## src/rtl/branch_redirect_ctrl.sv

```systemverilog
// Taken-branch redirect sequencer: evaluates BEQ (branch & zero) from EX/MEM, drives
// the PC-source select and target, holds the pipeline flush for the squash window.
module branch_redirect_ctrl #(
  parameter int unsigned PC_W        = 32,
  parameter int unsigned FLUSH_DEPTH = 3,
  parameter int unsigned CNT_W       = 16
) (
  input  logic             clk,
  input  logic             rst_n,
  input  logic             branch,
  input  logic             zero,
  input  logic [PC_W-1:0]  branch_target,
  input  logic             stall,
  input  logic             clear_stats,
  output logic             pc_src,
  output logic [PC_W-1:0]  pc_target,
  output logic             flush,
  output logic             busy,
  output logic [CNT_W-1:0] branch_count,
  output logic [CNT_W-1:0] taken_count
);

  localparam int unsigned SQ_W = 4;
  localparam logic [SQ_W-1:0] SQ_INIT = SQ_W'(FLUSH_DEPTH - 1);
  localparam logic [CNT_W-1:0] CNT_MAX = {CNT_W{1'b1}};

  typedef enum logic [1:0] {
    IDLE     = 2'd0,
    REDIRECT = 2'd1,
    SQUASH   = 2'd2
  } state_e;

  state_e            state_q, state_d;
  logic [SQ_W-1:0]   sq_cnt_q, sq_cnt_d;
  logic              pc_src_q, pc_src_d;
  logic              flush_q, flush_d;
  logic              busy_q, busy_d;
  logic [PC_W-1:0]   pc_target_q, pc_target_d;
  logic [CNT_W-1:0]  branch_count_q, branch_count_d;
  logic [CNT_W-1:0]  taken_count_q, taken_count_d;

  logic              sample_c;
  logic              taken_c;

  // Branch/zero only mean something for the instruction in EX/MEM while idle and unstalled.
  assign sample_c = (state_q == IDLE) && !stall;
  assign taken_c  = branch & zero;

  // Redirect / squash sequencing.
  always_comb begin
    state_d     = state_q;
    sq_cnt_d    = sq_cnt_q;
    pc_src_d    = pc_src_q;
    flush_d     = flush_q;
    busy_d      = busy_q;
    pc_target_d = pc_target_q;

    case (state_q)
      IDLE: begin
        if (sample_c && taken_c) begin
          pc_target_d = branch_target;
          pc_src_d    = 1'b1;
          flush_d     = 1'b1;
          busy_d      = 1'b1;
          sq_cnt_d    = SQ_INIT;
          state_d     = REDIRECT;
        end
      end

      REDIRECT: begin
        // pc_src must survive a stall until the PC register can actually load.
        if (!stall) begin
          pc_src_d = 1'b0;
          if (sq_cnt_q == '0) begin
            flush_d = 1'b0;
            busy_d  = 1'b0;
            state_d = IDLE;
          end else begin
            sq_cnt_d = sq_cnt_q - SQ_W'(1);
            state_d  = SQUASH;
          end
        end
      end

      SQUASH: begin
        if (!stall) begin
          if (sq_cnt_q == '0) begin
            flush_d = 1'b0;
            busy_d  = 1'b0;
            state_d = IDLE;
          end else begin
            sq_cnt_d = sq_cnt_q - SQ_W'(1);
          end
        end
      end

      default: begin
        state_d  = IDLE;
        pc_src_d = 1'b0;
        flush_d  = 1'b0;
        busy_d   = 1'b0;
      end
    endcase
  end

  // Saturating statistics; clear has priority over a same-cycle increment.
  always_comb begin
    branch_count_d = branch_count_q;
    taken_count_d  = taken_count_q;
    if (clear_stats) begin
      branch_count_d = '0;
      taken_count_d  = '0;
    end else if (sample_c && branch) begin
      if (branch_count_q != CNT_MAX) begin
        branch_count_d = branch_count_q + CNT_W'(1);
      end
      if (zero && (taken_count_q != CNT_MAX)) begin
        taken_count_d = taken_count_q + CNT_W'(1);
      end
    end
  end

  always_ff @(posedge clk or negedge rst_n) begin
    if (!rst_n) begin
      state_q        <= IDLE;
      sq_cnt_q       <= '0;
      pc_src_q       <= 1'b0;
      flush_q        <= 1'b0;
      busy_q         <= 1'b0;
      pc_target_q    <= '0;
      branch_count_q <= '0;
      taken_count_q  <= '0;
    end else begin
      state_q        <= state_d;
      sq_cnt_q       <= sq_cnt_d;
      pc_src_q       <= pc_src_d;
      flush_q        <= flush_d;
      busy_q         <= busy_d;
      pc_target_q    <= pc_target_d;
      branch_count_q <= branch_count_d;
      taken_count_q  <= taken_count_d;
    end
  end

  assign pc_src       = pc_src_q;
  assign pc_target    = pc_target_q;
  assign flush        = flush_q;
  assign busy         = busy_q;
  assign branch_count = branch_count_q;
  assign taken_count  = taken_count_q;

endmodule

```

## config.mk

```make
export PLATFORM = ihp-sg13g2
export DESIGN_NAME = branch_redirect_ctrl
export DESIGN_NICKNAME = d
export VERILOG_FILES = /design/src/rtl/branch_redirect_ctrl.sv
export SDC_FILE = /design/constraint.sdc
export NUM_CORES = 1
export LEC_CHECK = 0
export BUFFER_PORTS_ARGS = -buffer_cell sg13g2_buf_2
export CORE_MARGIN = 20
export CORE_UTILIZATION = 50
export CTS_CLUSTER_SIZE = 6
export DETAILED_ROUTE_END_ITERATION = 8
export GPL_TIMING_DRIVEN = 0
export PLACE_DENSITY = 0.78
export SLEW_MARGIN = 20
export SYNTH_ARGS = -nofsm -noshare
export SYNTH_HDL_FRONTEND = slang
export SYNTH_SLANG_ARGS = --single-unit
```

## constraint.sdc

```tcl
create_clock -name clk -period 2.5 [get_ports clk]
set_input_delay 0.625 -clock clk [delete_from_list [all_inputs] [get_ports clk]]
set_output_delay 0.625 -clock clk [all_outputs]
set_load 0.005 [all_outputs]
```

==> flow_metrics.py, run 1 <==
metrics = {
    "pwr": {
        "p_per_area_nw_per_um2": 444,
        "pwr-share-comb_pct": 16.8,
        "sw_frac_of_total_pct": 19.4,
        "total_power_mw": 3.43,
        "p_sw_uw": 667,
        "p_leak_nw": 299,
        "pwr-share-clk_pct": 23.4,
        "seq_power_share_pct": 59.9,
        "internal_power_mw": 2.77,
        "vdd.ir_drop.worst_v": 0.00899,
    },
    "layout": {
        "multi_input_area_um2": 2470,
        "fill_cells": 564,
        "area.sequential_um2": 3530,
        "diodes": 0,
        "syn_to_final_growth_pct": 24.9,
        "drive_gt1_share_pct": 26.9,
        "fin_nets": 508,
    },
    "yosys": {
        "yosys_warnings": 1,
        "syn_nets": 362,
        "seq_area_frac_synth_pct": 56.9,
        "syn_inst": 324,
        "synth_cell_types": 28,
        "synth_area_leaders": "dfrbpq_1, mux2_1, nor3_1, a21oi_1, nor2_1",
        "synth_top_area_share_pct": 56.9,
        "synth_area_leader_cell": "dfrbpq_1",
        "synth.avg_cell_area_um2": 19.1,
        "synth_seq_cells": 72,
        "netlist_area_um2": 6200,
    },
    "timing": {
        "fin_crit_sh_pct": 79.1,
        "relSlewSlack_pct": 83.6,
        "setup_ws_ps": 523,
        "fin_crit_ps": 1980,
        "fin_skew_ps": 6.58,
        "finalSetupViolations": 0,
        "rsz0062_at_grt": "no",
        "fin_hold_ws_ps": 273,
        "timing.fmax_mhz": 506,
        "finalSetupTns_ps": 0,
        "slew_violations": 0,
        "tightestPinTransition_ps": 412,
        "hold_violations": 0,
        "drv_fanout": 1,
    },
    "outcome": {
        "failed_checks": "fanout limit",
        "status": "complete, but fails checks",
    },
    "worst_hold_path": {
        "hold_end": "sq_cnt_q[3]",
        "hold_depth": 1,
        "hp-start": "sq_cnt_q[3]",
        "min_path_type": "register to register",
    },
    "floorplan": {
        "num_rows": 28,
        "tap_cells": 0,
        "die_w_um": 151,
        "coreArea_um2": 11700,
        "io_pins": 105,
        "start_util_pct": 52.8,
        "die-area_um2": 22900,
        "die_y_um": 151,
    },
    "clock_tree": {
        "ctsHoldBuffers": 0,
        "cts_resized": 0,
        "clkTransAtPathRegs_ps": 30,
        "root_buffer": "buf_4",
        "cts.sinks": 72,
        "htree_levels": 4,
        "cts_buffer_depth": 2,
        "postCtsSetupRepairBufs": 0,
        "clock_latency_ps": 330,
        "cts_tree": "done",
        "cts_buffers": 17,
    },
    "critical_path": {
        "rr_worst_depth": 7,
        "crit_path_end_kind": "register",
        "path_depth": 10,
        "required_ps": 2710,
        "path_cells": "buf_2, nand2b_1, buf_2, buf_1, nor3_1, buf_2, buf_1, buf_2, buf_1, mux2_1",
        "criticalPathCategory": "primary input to register",
        "crit_family": "buffers and inverters",
        "crit_path_max_fanout": 8,
        "cp.arrival_ps": 2180,
        "regToRegEndpoint": "pc_target[20]",
        "cpMostUsedCell": "buf_2",
        "crit_path_max_incr_delay_ps": 220,
        "cp-start-kind": "primary input",
        "rrSetupSlack_ps": 910,
        "rr_startpoint": "state_q[1]",
        "cp_slowest_cell": "buf_1",
        "cp.buffers_inverters": 7,
    },
    "routing": {
        "drc": 0,
        "drt_iter0_markers": 148,
        "ant_nets": 0,
        "dr_total_vias": 2978,
        "dr.pass1.iters": 4,
        "post_drt_wl_per_cell_um": 28.8,
        "avgViaCountPerCell": 6.26,
        "routed_wl_um": 13700,
    },
    "global_route": {
        "grt_overflow": 0,
        "grt_use_metal3_pct": 13.4,
        "grt_pass1_vias": 3063,
        "grt_busiest_layer": "Metal2",
        "grt.total_usage_pct": 8.16,
        "antenna_found_initial": 0,
        "use_metal4_pct": 0.0592,
        "grt_max_degree": 17,
        "grt_util_metal2_pct": 19.9,
        "grt_pass1_wl_um": 21300,
    },
    "place": {
        "dp.final_hpwl_um": 10800,
        "dp_slack_ps": 243,
        "place_congestion": 0.582,
        "port-buffer-count": 103,
    },
    "run": {
        "cap_violations": 0,
    },
}
## per-layer routing
metal / wire (um) / vias up
Metal5: 0 / -
Metal4: 450 / 0
Metal3: 6380 / 82
Metal2: 6870 / 1376
Metal1: - / 1520
## flip-flops by register name, indices dropped and copies added (netlist names)
register	count
busy	1
pc_src	1
state_q	2
taken_count	16
sq_cnt_q	4
pc_target	32
branch_count	16
## worst register-to-register path: stages, from the launching register on
cell	delay [ps]
dfrbpq_1	230
or2_1	140
nor3_1	150
buf_2	140
buf_1	220
buf_2	160
buf_1	220
mux2_1	230
## cells in the final DEF (no fill, tap or decap)
master    count
buf_2       108
dfrbpq_1     72
mux2_1       41
buf_1        33
inv_1        25
nor2_1       24
nor3_1       23
a21oi_1      20
buf_8        16
nor4_1       14
o21ai_1      13
nor2b_1      13
nand4_1      12
nand3_1      11
nand2_1      10
and2_1        8
or2_1         7
nand2b_1      4
a221oi_1      4
a21o_1        4
and3_1        4
or4_1         2
xnor2_1       1
nor4_2        1
and4_1        1
or4_2         1
or3_1         1
or3_2         1
a22oi_1       1
buf_4         1
## synthesized netlist by cell type (all sizes together)
cell type,number
nand3,11
nor4,15
and4,1
xnor2,1
o21ai,13
a21oi,20
buf,14
and3,4
or4,3
nor2,24
or3,2
nor3,23
nand4,12
inv,17
a221oi,4
a21o,4
or2,7
nand2b,4
dfrbpq,72
and2,8
mux2,41
nand2,10
nor2b,13
a22oi,1
## power by group through the flow
stage	logic, mW	clock network [mW]	registers [mW]
3_3_place_gp	0.557	0	2.06
3_5_place_dp	0.580	0	2.07
2_1_floorplan	0.249	0	2.06
6_report	0.575	0.803	2.06
5_1_grt	0.630	0.859	2.08
4_1_cts	0.590	0.813	2.06
## worst max path at each step
stage	from	to	slack (ps)
floorplan	branch	taken_count[11]	970
global placement	stall	taken_count[12]	690
detailed placement	stall	pc_target[28]	240
CTS	stall	pc_target[20]	550
global route	stall	pc_target[17]	430
finish	stall	pc_target[20]	520
## cell families after synthesis
group,after synthesis,synth area share (%)
xor gates and xnor gates,1,0.234
AOI/OAI and AO/OA,42,6.76
DFF,72,56.9
buffers and inverters,31,3.28
muxes,41,12.0
and+or+nand+nor,137,20.8
## through the flow
| stage | util [%] | instance area [um2] | instances |
|---|---|---|---|
| floorplan | - | 6200 | 324 |
| global placement | 60.8 | 7130 | 427 |
| detailed placement | 62.2 | 7300 | 451 |
| CTS | 66.0 | 7740 | 476 |
| global route | 66.0 | 7740 | 476 |
| finish | 66.0 | 7740 | 476 |
## layout make-up
class | count | share of cell area, %
inverters | 17 | 1.20
repair buffers | 127 | 14.3
clock buffers | 17 | 5.06
multi-input cells | 221 | 31.9
plain buffers | 14 | 1.43
clock inverters | 8 | 0.563
flip-flops and latches | 72 | 45.6
Note: power is estimated with default switching activity, not from simulation.
==> run 2: changes to the inputs <==
--- a/config.mk
+++ b/config.mk
@@ -7,7 +7,7 @@
 export LEC_CHECK = 0
 export BUFFER_PORTS_ARGS = -buffer_cell sg13g2_buf_2
 export CORE_MARGIN = 20
-export CORE_UTILIZATION = 50
+export CORE_UTILIZATION = 48
 export CTS_CLUSTER_SIZE = 6
 export DETAILED_ROUTE_END_ITERATION = 8
 export GPL_TIMING_DRIVEN = 0
==> constraint.sdc (replaced) <==
create_clock -name clk -period 1.8 [get_ports clk]
set_input_delay 0.45 -clock clk [delete_from_list [all_inputs] [get_ports clk]]
set_output_delay 0.45 -clock clk [all_outputs]
set_load 0.005 [all_outputs]
==> run 2 against run 1 <==
Compared with the run above: the run still ends with fanout limit unresolved; clock-buffer cell count is the same; wire length shrank 2.4%; clock skew shrank 1.3 ps; sequential power grew 38%; core utilization shrank 3.6 points; sequential share of layout area is essentially flat; critical path depth is the same; critical path type unchanged; critical endpoint is now pc_target[14].
==> flow_metrics.py, run 2 (synthesis gave the netlist of run 1 again) <==
metrics = {
    "global_route": {
        "grt.total_usage_pct": 7.73,
        "grt_max_degree": 17,
        "grt_pass1_vias": 3002,
        "grt_overflow": 0,
        "grt_pass1_wl_um": 20600,
        "antenna_found_initial": 0,
    },
    "pwr": {
        "total_power_mw": 4.77,
        "p_per_area_nw_per_um2": 616,
        "p_leak_nw": 340,
        "vdd.ir_drop.worst_v": 0.0121,
    },
    "critical_path": {
        "crit_path_end_kind": "register",
        "crit_path_max_fanout": 8,
        "criticalPathCategory": "primary input to register",
        "rr_startpoint": "state_q[0]",
        "cp-start-kind": "primary input",
        "rr_worst_depth": 6,
        "cp.arrival_ps": 1880,
        "required_ps": 2010,
        "regToRegEndpoint": "taken_count[11]",
        "rrSetupSlack_ps": 290,
    },
    "layout": {
        "syn_to_final_growth_pct": 25.0,
        "fin_nets": 508,
        "final_cell_mix": "buf_2, dfrbpq_1, mux2_1, buf_1, inv_1",
        "drive_gt1_share_pct": 27.3,
        "fill_cells": 629,
        "final_common_cell": "buf_2",
        "diodes": 0,
        "largest_register_ffs": 32,
    },
    "worst_hold_path": {
        "min_path_type": "register to register",
        "hp-start": "sq_cnt_q[3]",
        "hold_end": "sq_cnt_q[3]",
        "hold_depth": 1,
    },
    "clock_tree": {
        "root_buffer": "buf_4",
        "cts_buffer_depth": 2,
        "cts.sinks": 72,
        "clock_latency_ps": 330,
        "clkTransAtPathRegs_ps": 30,
        "cts_tree": "done",
        "cts_buffers": 17,
        "htree_levels": 4,
        "postCtsSetupRepairBufs": 0,
    },
    "floorplan": {
        "die_y_um": 154,
        "tap_cells": 0,
        "die-area_um2": 23600,
        "io_pins": 105,
        "num_rows": 29,
        "die_w_um": 154,
        "coreArea_um2": 12400,
        "start_util_pct": 49.9,
    },
    "routing": {
        "post_drt_wl_per_cell_um": 28.1,
        "avgViaCountPerCell": 6.29,
        "dr_total_vias": 2996,
        "wl_metal2_um": 6600,
        "dr.pass1.iters": 4,
        "routed_wl_um": 13400,
        "routed-wl-metal4_um": 456,
        "drc": 0,
        "drt_iter0_markers": 170,
        "ant_nets": 0,
        "dr.max_layer_used": "Metal4",
        "wl_metal3_um": 6310,
    },
    "timing": {
        "tightestPinTransition_ps": 408,
        "slew_violations": 0,
        "finalSetupViolations": 0,
        "drv_fanout": 1,
        "setup_ws_ps": 127,
        "rsz0062_at_grt": "no",
        "hold_violations": 0,
        "fin_crit_sh_pct": 92.9,
        "timing.fmax_mhz": 598,
        "relSlewSlack_pct": 83.7,
        "fin_crit_ps": 1670,
        "fin_skew_ps": 5.27,
    },
    "place": {
        "dp.final_hpwl_um": 10600,
        "dp_slack_ps": -326,
        "port-buffer-count": 103,
        "place_congestion": 0.573,
    },
    "run": {
        "cap_violations": 0,
    },
    "outcome": {
        "failed_checks": "fanout limit",
        "status": "complete, but fails checks",
    },
}
run 2: how the worst max path moves through the flow:
stage	slack, ps	startpoint	to	depth (start not counted)
4_1_cts	20	stall	pc_target[28]	10
5_1_grt	20	stall	pc_target[14]	10
3_5_place_dp	-330	stall	pc_target[25]	10
6_report	130	stall	pc_target[14]	10
3_3_place_gp	170	stall	pc_target[26]	7
2_1_floorplan	440	branch	taken_count[11]	5
run 2: layout make-up:
class / instances / area, um2 / area share (%)
clock buffers: 17 / 392 / 5.06
plain buffers: 14 / 111 / 1.43
clock inverters: 8 / 43.5 / 0.562
flip-flops and latches: 72 / 3530 / 45.5
multi-input cells: 221 / 2470 / 31.8
inverters: 17 / 92.5 / 1.19
repair buffers: 127 / 1110 / 14.4
run 2: report_power, final:
group / internal [mW] / switching, mW / total (mW)
Clock: 0.682 / 0.426 / 1.11
Combinational: 0.456 / 0.353 / 0.809
Sequential: 2.71 / 0.145 / 2.85
run 2: critical path: stages:
cell and delay, ps:
buf_2 90, nand2b_1 100, buf_2 90, buf_1 150, nor3_1 150, buf_2 140, buf_2 150, buf_2 130
buf_1 210, mux2_1 210
run 2: per-layer routing:
| metal | GRT usage, % | vias up |
|---|---|---|
| Metal1 | - | 1522 |
| Metal4 | 0.0388 | 0 |
| Metal5 | 0 | - |
| Metal3 | 12.7 | 93 |
| Metal2 | 18.9 | 1381 |
run 2: timing repair:
item | 4_1_cts | 5_1_grt
endpoints found under the setup margin | 0 | 16
endpoints found under the hold margin | 0 | 0
resized for setup | 0 | 2
hold buffers | 0 | 0
run 2: through the flow:
step / util, % / instance area (um2) / instances / hold WS (ps) / TNS [ps]
after floorplan: - / 6200 / 324 / 254 / 0
after global placement: 57.4 / 7130 / 427 / 267 / 0
after detailed placement: 58.8 / 7300 / 451 / 268 / -5050
after CTS: 62.3 / 7740 / 476 / 278 / 0
after global routing: 62.4 / 7740 / 476 / 284 / 0
final: 62.4 / 7740 / 476 / 275 / 0
